==> src/rtl/seg_scan_ctrl.sv <==
`default_nettype none
// ============================================================================
// Module   : seg_scan_ctrl
// Purpose  : Six-digit multiplexed 7-segment scan controller with per-frame
//            snapshot, blanking gap and optional digit blink
//            (blink enabled by defining SEG_SCAN_BLINK_EN).
// Revision : 1.0 - initial release
// ============================================================================
module seg_scan_ctrl #(
    parameter int unsigned CLK_DIV      = 1000,
    parameter int unsigned BLANK_CYC    = 16,
    parameter int unsigned BLINK_FRAMES = 64
) (
    input  logic        clk,
    input  logic        rst_n,
    input  logic [23:0] time_bcd,
    input  logic [5:0]  blink_mask,
    input  logic        dp_en,
    output logic [3:0]  digit_bcd,
    input  logic [7:0]  seg_data_in,
    output logic [7:0]  seg_out,
    output logic [5:0]  seg_com,
    output logic        frame_sync
);

    localparam logic [0:0]  c_st_blank   = 1'b0;
    localparam logic [0:0]  c_st_drive   = 1'b1;
    localparam logic [15:0] c_drive_last = 16'(CLK_DIV - 1);
    localparam logic [15:0] c_blank_last = 16'(BLANK_CYC - 1);

    logic [0:0]  r_state;
    logic [0:0]  w_state_nxt;
    logic [15:0] r_cnt;
    logic [2:0]  r_idx;
    logic [2:0]  w_idx_nxt;
    logic        r_start;
    logic [23:0] r_snap_time;
    logic [3:0]  r_digit;
    logic        r_frame_sync;
    logic [5:0]  r_seg_com;
    logic        r_drive_en;
    logic        r_dp_on;
    logic        w_blank_done;
    logic        w_drive_done;
    logic        w_wrap;
    logic        w_frame_load;
    logic        w_blink_hide;
    logic [5:0]  w_seg_com_nxt;
    logic        w_drive_en_nxt;
    logic        w_dp_on_nxt;

    function automatic logic [3:0] f_nibble(input logic [23:0] v, input logic [2:0] i);
        case (i)
            3'd0:    return v[3:0];
            3'd1:    return v[7:4];
            3'd2:    return v[11:8];
            3'd3:    return v[15:12];
            3'd4:    return v[19:16];
            default: return v[23:20];
        endcase
    endfunction

    assign w_blank_done = (r_state == c_st_blank) && (r_cnt == c_blank_last);
    assign w_drive_done = (r_state == c_st_drive) && (r_cnt == c_drive_last);
    assign w_wrap       = w_drive_done && (r_idx == 3'd5);
    // The first edge after reset release opens a frame just like a wrap does.
    assign w_frame_load = r_start || w_wrap;
    assign w_idx_nxt    = w_wrap ? 3'd0 : r_idx + 3'd1;

    // State register
    always_ff @(posedge clk or negedge rst_n) begin
        if (!rst_n) begin
            r_state <= c_st_blank;
        end else begin
            r_state <= w_state_nxt;
        end
    end

    // Next-state logic
    always_comb begin
        w_state_nxt = r_state;
        if (r_start) begin
            w_state_nxt = c_st_blank;
        end else if (w_blank_done) begin
            w_state_nxt = c_st_drive;
        end else if (w_drive_done) begin
            w_state_nxt = c_st_blank;
        end
    end

    // Output decode; r_idx only moves on DRIVE->BLANK, so it is already the
    // slot being entered whenever the next state is DRIVE.
    always_comb begin
        w_seg_com_nxt  = 6'b111111;
        w_drive_en_nxt = 1'b0;
        w_dp_on_nxt    = 1'b0;
        if (w_state_nxt == c_st_drive) begin
            w_seg_com_nxt  = ~(6'b000001 << r_idx);
            w_drive_en_nxt = ~w_blink_hide;
            w_dp_on_nxt    = dp_en && ((r_idx == 3'd2) || (r_idx == 3'd4));
        end
    end

    always_ff @(posedge clk or negedge rst_n) begin
        if (!rst_n) begin
            r_cnt        <= '0;
            r_idx        <= '0;
            r_start      <= 1'b1;
            r_snap_time  <= '0;
            r_digit      <= '0;
            r_frame_sync <= 1'b0;
            r_seg_com    <= 6'b111111;
            r_drive_en   <= 1'b0;
            r_dp_on      <= 1'b0;
        end else begin
            r_start      <= 1'b0;
            r_frame_sync <= w_frame_load;
            r_seg_com    <= w_seg_com_nxt;
            r_drive_en   <= w_drive_en_nxt;
            r_dp_on      <= w_dp_on_nxt;
            if (r_start || w_blank_done || w_drive_done) begin
                r_cnt <= '0;
            end else begin
                r_cnt <= r_cnt + 16'd1;
            end
            if (w_drive_done) begin
                r_idx <= w_idx_nxt;
            end
            // Digit 0 of a new frame comes straight from the input being captured.
            if (w_frame_load) begin
                r_snap_time <= time_bcd;
                r_digit     <= time_bcd[3:0];
            end else if (w_drive_done) begin
                r_digit <= f_nibble(r_snap_time, w_idx_nxt);
            end
        end
    end

`ifdef SEG_SCAN_BLINK_EN
    localparam logic [7:0] c_blink_last = 8'(BLINK_FRAMES - 1);

    logic [5:0] r_snap_mask;
    logic [7:0] r_frame_cnt;
    logic       r_blink_on;

    always_ff @(posedge clk or negedge rst_n) begin
        if (!rst_n) begin
            r_snap_mask <= '0;
            r_frame_cnt <= '0;
            r_blink_on  <= 1'b1;
        end else begin
            if (w_frame_load) begin
                r_snap_mask <= blink_mask;
            end
            if (w_wrap) begin
                if (r_frame_cnt == c_blink_last) begin
                    r_frame_cnt <= '0;
                    r_blink_on  <= ~r_blink_on;
                end else begin
                    r_frame_cnt <= r_frame_cnt + 8'd1;
                end
            end
        end
    end

    assign w_blink_hide = ~r_blink_on & r_snap_mask[r_idx];
`else
    logic w_unused_blink;
    assign w_unused_blink = ^{blink_mask, 8'(BLINK_FRAMES)};
    assign w_blink_hide   = 1'b0;
`endif

    assign digit_bcd  = r_digit;
    assign seg_com    = r_seg_com;
    assign frame_sync = r_frame_sync;
    assign seg_out    = r_drive_en ? {seg_data_in[7:1], seg_data_in[0] | r_dp_on} : 8'h00;

endmodule
`default_nettype wire

==> config.mk <==
export PLATFORM = asap7
export DESIGN_NAME = seg_scan_ctrl
export DESIGN_NICKNAME = d
export VERILOG_FILES = /design/src/rtl/seg_scan_ctrl.sv
export SDC_FILE = /design/constraint.sdc
export NUM_CORES = 1
export LEC_CHECK = 0
export BUFFER_PORTS_ARGS = -buffer_cell BUFx2_ASAP7_75t_R
export CAP_MARGIN = 20
export CORE_MARGIN = 1
export CORE_UTILIZATION = 40
export CORNER = BC
export DETAILED_ROUTE_END_ITERATION = 12
export SETUP_SLACK_MARGIN = 30.0
export SLEW_MARGIN = 20
export SYNTH_ARGS = -nofsm -noshare
export SYNTH_HDL_FRONTEND = slang
export SYNTH_SLANG_ARGS = --single-unit
export TNS_END_PERCENT = 100
==> constraint.sdc <==
# times in ps, capacitances in fF
create_clock -name clk -period 491 [get_ports clk]
set_input_delay 24.55 -clock clk [delete_from_list [all_inputs] [get_ports clk]]
set_output_delay 24.55 -clock clk [all_outputs]
set_load 2 [all_outputs]
==> summary.md, run 1 <==
| Metric | Value |
|---|---|
| Final clock skew | `3.29 ps` |
| Clk buf depth | `2` |
| Synth top cells by count | `DFFASRHQNx1, NAND2x1, OA21x2, INVx1, OR3x1` |
| Clk pwr share | `0.404` |
| Routed Antenna Nets | `0` |
| Routed wire length | `793 um` |
| Worst slew pin tran | `195 ps` |
| Switching share of power | `0.284` |
| Leak | `25.8 nW` |
| M4 WL | `a little over 70 um` |
| Status | `complete, no violations` |
| Ys Warns | `1` |
| WL M3 | `roughly 360 um` |
| Synthesized flop and latch total | `57` |
| Sw power | `approximately 0.095 mW` |
| Post-Layout Cell Count | `between 500 and 600` |
| Comb power frac | `0.157` |
| Max VDD drop | `1.85 mV` |
| Final min period | `approximately 340 ps` |
| First-pass GRT wire length | `1.31 mm` |
| Top_reg_cell synth | `DFFASRHQNx1` |
| 1st-iter DRT viols | `76` |
| CTS tree | `built` |
| CTS buffer count | `9` |
| Share of Yosys cell area claimed by the top area cell type | `0.509` |
| Mean Syn Cell Area | `0.151 um^2` |
| Post-CTS Setup Inserts | `0` |
| CP Launch Type | `flip-flop` |
| Crit-path slowest cell | `DFFASRHQNx1` |
| Top-count cell post-synth | `DFFASRHQNx1` |
| Final setup fails | `0` |
| Worst Hold Depth | `3` |
| DP Area | `roughly 50 um^2` |
| RSZ-0062 raised after global routing | `false` |
| CTS root buffer | `BUFx2` |
| Pre-CTS setup slack | `164 ps` |
| Distinct cell type count after synthesis | `34` |
| Core footprint | `around 100 um^2` |
| Final count of hold timing violations | `0` |
| Sequential share of the synthesized area | `0.509` |
| Number of remaining DRC errors | `0` |
| Worst skew pair latency | `45 ps` |
| Pins Over Slew Limit | `0` |
| Grt ovf | `0` |
| Largest cells by area after synthesis | `DFFASRHQNx1, NAND2x1, OA21x2, OR3x1, OR4x1` |
| CP Cell Sequence | `INVx1, OA21x2, OA31x2, AND2x2, AO21x1` |
| Critical Path AT | `371 ps` |
| Routed WL per cell | `1.58 um` |
| Power consumption | `0.335 mW` |
| Wire length on M2 | `328 um` |
| Share of cells above drive strength 1 | `0.407` |
| Internal Power | `0.240 mW` |
| Max-slew headroom | `0.389` |
| Total GRT Usage | `0.0680` |
| Period utilisation layout | `0.692` |
| Fmax | `2940 MHz` |
| Initial Utilization | `0.415` |
| CP Class | `flip-flop to flip-flop` |
| Sink Count | `57` |
| MaxCap Viol Count | `0` |
| Critical Path RT | `522 ps` |
| Vias per cell | `5.98` |
| # IOs | `60` |
| Async S/R FF share, synth | `1.00` |
| Seq pwr share | `0.439` |
| Die H | `12.3 um` |
| Setup TNS | `0 ps` |
| Die Footprint | `151 um^2` |
| Hold Path Class | `primary input to flip-flop` |
| Final instance area | `about 54 um^2` |
| DP HPWL | `548 um` |
| CTS clk-pin slew, worst paths | `21 ps` |
| Placer Congestion | `around 0.52` |
| PortBufs | `53` |
| Area Overhead vs Synth | `26.8%` |
| Worst R2R Path Depth | `5` |
| Post-synthesis cell count | `282` |
| Die Span X | `12.3 um` |
| Largest net degree at the start of global routing | `58` |
| # nets final | `465` |
| H-Tree Level Count | `3` |
| Via count | `3002` |
| Worst Slack Setup Final | `151 ps` |
| Largest area contributor in the netlist | `DFFASRHQNx1` |
| Mapped cell area | `42.5 um^2` |
| Std cell rows | `37` |
| Pwr dens | `6220 nW/um^2` |
| Placed cells | `about 450` |
| CP Capture Type | `flip-flop` |
| Vias in the first global route | `2887` |
| ANT cells | `0` |
| Worst Path Max Fanout | `47` |
| Slowest Stage Delay on Critical Path | `roughly 85 ps` |
| DRT Pass-1 Iters | `3` |
[cells by family (layout without fill, tap and decap cells)]
kind of cell	after synthesis	count (layout)	share of synthesized area
compound gates	59	59	0.152
simple gates	119	119	0.263
flops	57	57	0.509
xor+xnor	3	3	0.0113
buf+inv	42	132	0.0628
other cells	2	58	0.00206
[placed cells by master (no fill, tap or decap), types with 6 or more instances in the layout]
cell and n:
BUFx2 102, DFFASRHQNx1 57, TIEHIx1 57, NAND2x1 38, OA21x2 30, INVx1 24, OR3x1 19, AND2x2 12
OR4x1 11, AND3x1 10, AO21x1 10, AND3x2 7, OR2x2 6, AND4x1 6, OAI21x1 6
[power by group through the flow]
stage / sequential [mW] / clock, mW / combinational [mW]
after floorplan: 0.148 / 0 / 0.0360
after global placement: 0.151 / 0 / 0.0456
after detailed placement: 0.151 / 0 / 0.0459
after CTS: 0.147 / 0.137 / 0.0505
after global routing: 0.148 / 0.143 / 0.0554
final: 0.147 / 0.135 / 0.0525
[metrics by stage]
step,utilization,hold WS [ps]
floorplan,-,-1.24
global placement,0.482,36.1
detailed placement,0.482,36.5
CTS,0.516,0.975
global route,0.525,0.0792
finish,0.525,3.54
[repair_timing]
action                                 CTS  global route
endpoints found under the hold margin   27            13
resized for setup                        0             0
setup endpoints to repair                0             0
hold buffers                            26            13
[sequential cells by signal (all words and copies together), names as in the netlist]
| register | flops |
|---|---|
| frame_sync | 1 |
| seg_com | 6 |
| r_idx | 3 |
| digit_bcd | 4 |
| r_dp_on | 1 |
| r_start | 1 |
| r_drive_en | 1 |
| r_cnt | 16 |
| r_snap_time | 24 |
[path summary, 6_finish.rpt]
kind,slack [ps],startpoint,to
setup / recovery,151,r_idx[1],r_snap_time[20]
hold / removal,4,time_bcd[7],r_snap_time[7]
setup reg to reg,151,r_idx[1],r_snap_time[20]
hold reg to reg,39,digit_bcd[2],digit_bcd[2]
max in group asynchronous,401,rst_n,r_start
min in group asynchronous,17,rst_n,r_snap_time[18]
[per-layer routing]
| layer | share of wire | GRT usage |
|---|---|---|
| M6 | 0 | 0 |
| M2 | 0.41 | 0.157 |
| M3 | 0.46 | 0.123 |
| M4 | 0.091 | 0.0292 |
| M5 | 0.034 | 0.0269 |
| M7 | 0 | 0 |
[final cells by class]
type / count / area (um^2)
Fill cell: 563 / 48.6
Sequential cell: 57 / 21.6
Multi-Input combinational cell: 181 / 18.1
Timing Repair Buffer: 92 / 6.71
Tie cell: 58 / 2.54
Tap cell: 74 / 2.16
Clock buffer: 14 / 1.55
Inverter: 25 / 1.11
Clock inverter: 1 / 0.0729
[worst max-delay path, delay by kind of cell (launching register included)]
family | cells | cell delay (ps)
AOI/OAI and AO/OA | 3 | 123
buffers and inverters | 1 | 58
DFF | 1 | 85
and+or+nand+nor | 1 | 31
Power figures use the tool's default switching activity.
==> inputs of run 2 (changes only) <==
==> constraint.sdc (replaced) <==
# times in ps, capacitances in fF
create_clock -name clk -period 353 [get_ports clk]
set_input_delay 17.65 -clock clk [delete_from_list [all_inputs] [get_ports clk]]
set_output_delay 17.65 -clock clk [all_outputs]
set_load 2 [all_outputs]
==> run 2 against run 1 <==
  * Hold slack improved by 2.1 ps
  * Cell count grew 3.6%
  * Largest power group unchanged
  * Critical path type unchanged
  * Critical endpoint is now r_snap_time[23]
  * Flip-flop and latch count is the same
  * Via count grew 3.0%
  * Core utilization is 1.4 points higher
  * Die area unchanged
  * Sequential share of layout area is 1.0 points lower
==> summary.md, run 2 (synthesis results as in run 1) <==
| Metric | Value |
|---|---|
| Hold Path Class | `primary input to asynchronous set/reset pin (was primary input to flip-flop)` |
| Commonest non-fill, non-tap cells in the layout | `BUFx2, DFFASRHQNx1, TIEHIx1 (unchanged)` |
| Vias in the first global route | `2920 (was 2887)` |
| GRT busiest layer | `M2 (unchanged)` |
| DP Area | `49.7 um^2 (was 49.4 um^2)` |
| Max FFs per register | `24 (unchanged)` |
| Sink Count | `57 (unchanged)` |
| Die Footprint | `151 um^2 (unchanged)` |
| Leak | `27.0 nW (was 25.8 nW)` |
| Share of cells above drive strength 1 | `0.430 (was 0.407)` |
| Worst Setup EP | `r_snap_time[23] (was r_snap_time[20])` |
| CP Capture Type | `flip-flop (unchanged)` |
| Max VDD drop | `2.22 mV (was 1.85 mV)` |
| ANT cells | `0 (unchanged)` |
| PortBufs | `53 (unchanged)` |
| Reg with most FFs | `r_snap_time (unchanged)` |
| Routed wire length | `819 um (was 793 um)` |
| M4 usage in global routing | `0.0287 (was 0.0292)` |
| Final instance area | `55.3 um^2 (was 53.9 um^2)` |
| First-pass GRT wire length | `1.38 mm (was 1.31 mm)` |
| WHS | `5.68 ps (was 3.54 ps)` |
| Grt ovf | `0 (unchanged)` |
| Resize count post-CTS | `0 (unchanged)` |
| Pins Over Slew Limit | `0 (unchanged)` |
| Worst slew pin tran | `176 ps (was 195 ps)` |
| Core footprint | `102 um^2 (unchanged)` |
| Routed Antenna Nets | `0 (unchanged)` |
| Worst Path Max Fanout | `47 (unchanged)` |
| DRT Pass-1 Iters | `4 (was 3)` |
| Period utilisation layout | `0.845 (was 0.692)` |
| # nets final | `483 (was 465)` |
| Largest net degree at the start of global routing | `48 (was 58)` |
| Most common cell after layout, fill and taps aside | `BUFx2 (unchanged)` |
| CP Class | `flip-flop to flip-flop (unchanged)` |
| Total GRT Usage | `0.0706 (was 0.0680)` |
| Placer Congestion | `0.526 (was 0.522)` |
| 1st-iter DRT viols | `68 (was 76)` |
| CP Launch Type | `flip-flop (unchanged)` |
| Fmax | `3350 MHz (was 2940 MHz)` |
| Critical R2R Launch | `r_idx[1] (unchanged)` |
| Critical Path RT | `385 ps (was 522 ps)` |
| Critical Path AT | `330 ps (was 371 ps)` |
| WL M3 | `375 um (was 364 um)` |
| Area Overhead vs Synth | `30.1% (was 26.8%)` |
| Wire length on M2 | `338 um (was 328 um)` |
| CTS clk-pin slew, worst paths | `22 ps (was 21 ps)` |
| Clk buf depth | `2 (unchanged)` |
| Setup TNS | `0 ps (unchanged)` |
| CTS buffer count | `9 (unchanged)` |
| Grt M3 use | `0.127 (was 0.123)` |
| Worst flop-to-flop path endpoint | `r_snap_time[23] (was r_snap_time[20])` |
| H-Tree Level Count | `3 (unchanged)` |
| Final setup fails | `0 (unchanged)` |
| Number of remaining DRC errors | `0 (unchanged)` |
| DP HPWL | `557 um (was 548 um)` |
| Worst R2R Path Depth | `6 (was 5)` |
| Status | `complete, no violations (unchanged)` |
| Max-slew headroom | `0.449 (was 0.389)` |
| CTS root buffer | `BUFx2 (unchanged)` |
| Vias per cell | `5.95 (was 5.98)` |
| Fill count | `570 (was 563)` |
| Worst skew pair latency | `45 ps (about the same)` |
| MaxCap Viol Count | `0 (unchanged)` |
| Final count of hold timing violations | `0 (unchanged)` |
| Die Span X | `12.3 um (unchanged)` |
| Die H | `12.3 um (unchanged)` |
| Initial Utilization | `0.415 (unchanged)` |
| Crit path launch | `r_idx[1] (unchanged)` |
| Std cell rows | `37 (unchanged)` |
| Final clock skew | `3.60 ps (was 3.29 ps)` |
| Routed WL per cell | `1.58 um (about the same)` |
| R2R setup slack | `55 ps (was 151 ps)` |
| Final min period | `298 ps (was 340 ps)` |
| M2 Resource Use GR | `0.171 (was 0.157)` |
| RSZ-0062 raised after global routing | `false (unchanged)` |
| Pwr dens | `8560 nW/um^2 (was 6220 nW/um^2)` |
| Via count | `3092 (was 3002)` |
| M4 WL | `82 um (was 72 um)` |
| # IOs | `60 (unchanged)` |
| CTS tree | `built (unchanged)` |
## run 2: worst max-delay path, cell delays in order, from the launching register on
cell,delay [ps]
DFFASRHQNx1,41
BUFx3,26
INVx1,39
OA21x2,35
OA31x2,72
AND2x2,31
AO21x1,12
## run 2: how the worst min path moves through the flow
stage	start	to	slack (ps)	depth (start not counted)
after floorplan	rst_n	r_start	-8	0
after global placement	dp_en	r_dp_on	29	2
after detailed placement	dp_en	r_dp_on	30	2
after CTS	time_bcd[1]	r_snap_time[1]	0.1	3
after global routing	time_bcd[20]	r_snap_time[20]	5	4
final	rst_n	r_snap_time[0]	6	3
## run 2: timing repair
item | in CTS | in global routing
setup buffers | 0 | 0
hold buffers | 52 | 1
hold endpoints to repair | 49 | 1
## run 2: per-layer routing
metal  vias to the layer above  part of all wire
M7                           -                 0
M1                        1213                 -
M6                           0                 0
M3                         148              0.46
M5                           0             0.028
M4                          29              0.10
M2                        1702              0.41
## run 2: final cells by class
| type | count | area, um^2 | area share |
|---|---|---|---|
| flip-flops and latches | 57 | 21.6 | 0.391 |
| multi-input cells | 181 | 18.1 | 0.328 |
| repair buffers | 110 | 8.08 | 0.146 |
| tie cells | 58 | 2.54 | 0.0459 |
| well taps | 74 | 2.16 | 0.0390 |
| clock buffers | 14 | 1.59 | 0.0288 |
| inverters | 25 | 1.11 | 0.0200 |
| clock inverters | 1 | 0.0729 | 0.00132 |
## run 2: power breakdown
part / switching [mW] / internal [mW] / leakage (nW) / total (mW)
clock network: 0.0870 / 0.105 / 1.28 / 0.192
registers: 0.0120 / 0.192 / 6.52 / 0.205
logic: 0.0351 / 0.0421 / 19.2 / 0.0772
## run 2: per-stage QoR
step / util / power, mW / setup slack [ps] / cells
2_1_floorplan: - / 0.256 / 126 / 338
3_3_place_gp: 0.485 / 0.274 / 68.2 / 452
3_5_place_dp: 0.485 / 0.274 / 66.1 / 452
4_1_cts: 0.539 / 0.475 / 62.1 / 519
5_1_grt: 0.539 / 0.488 / 46.5 / 520
6_report: 0.539 / 0.473 / 54.9 / 520
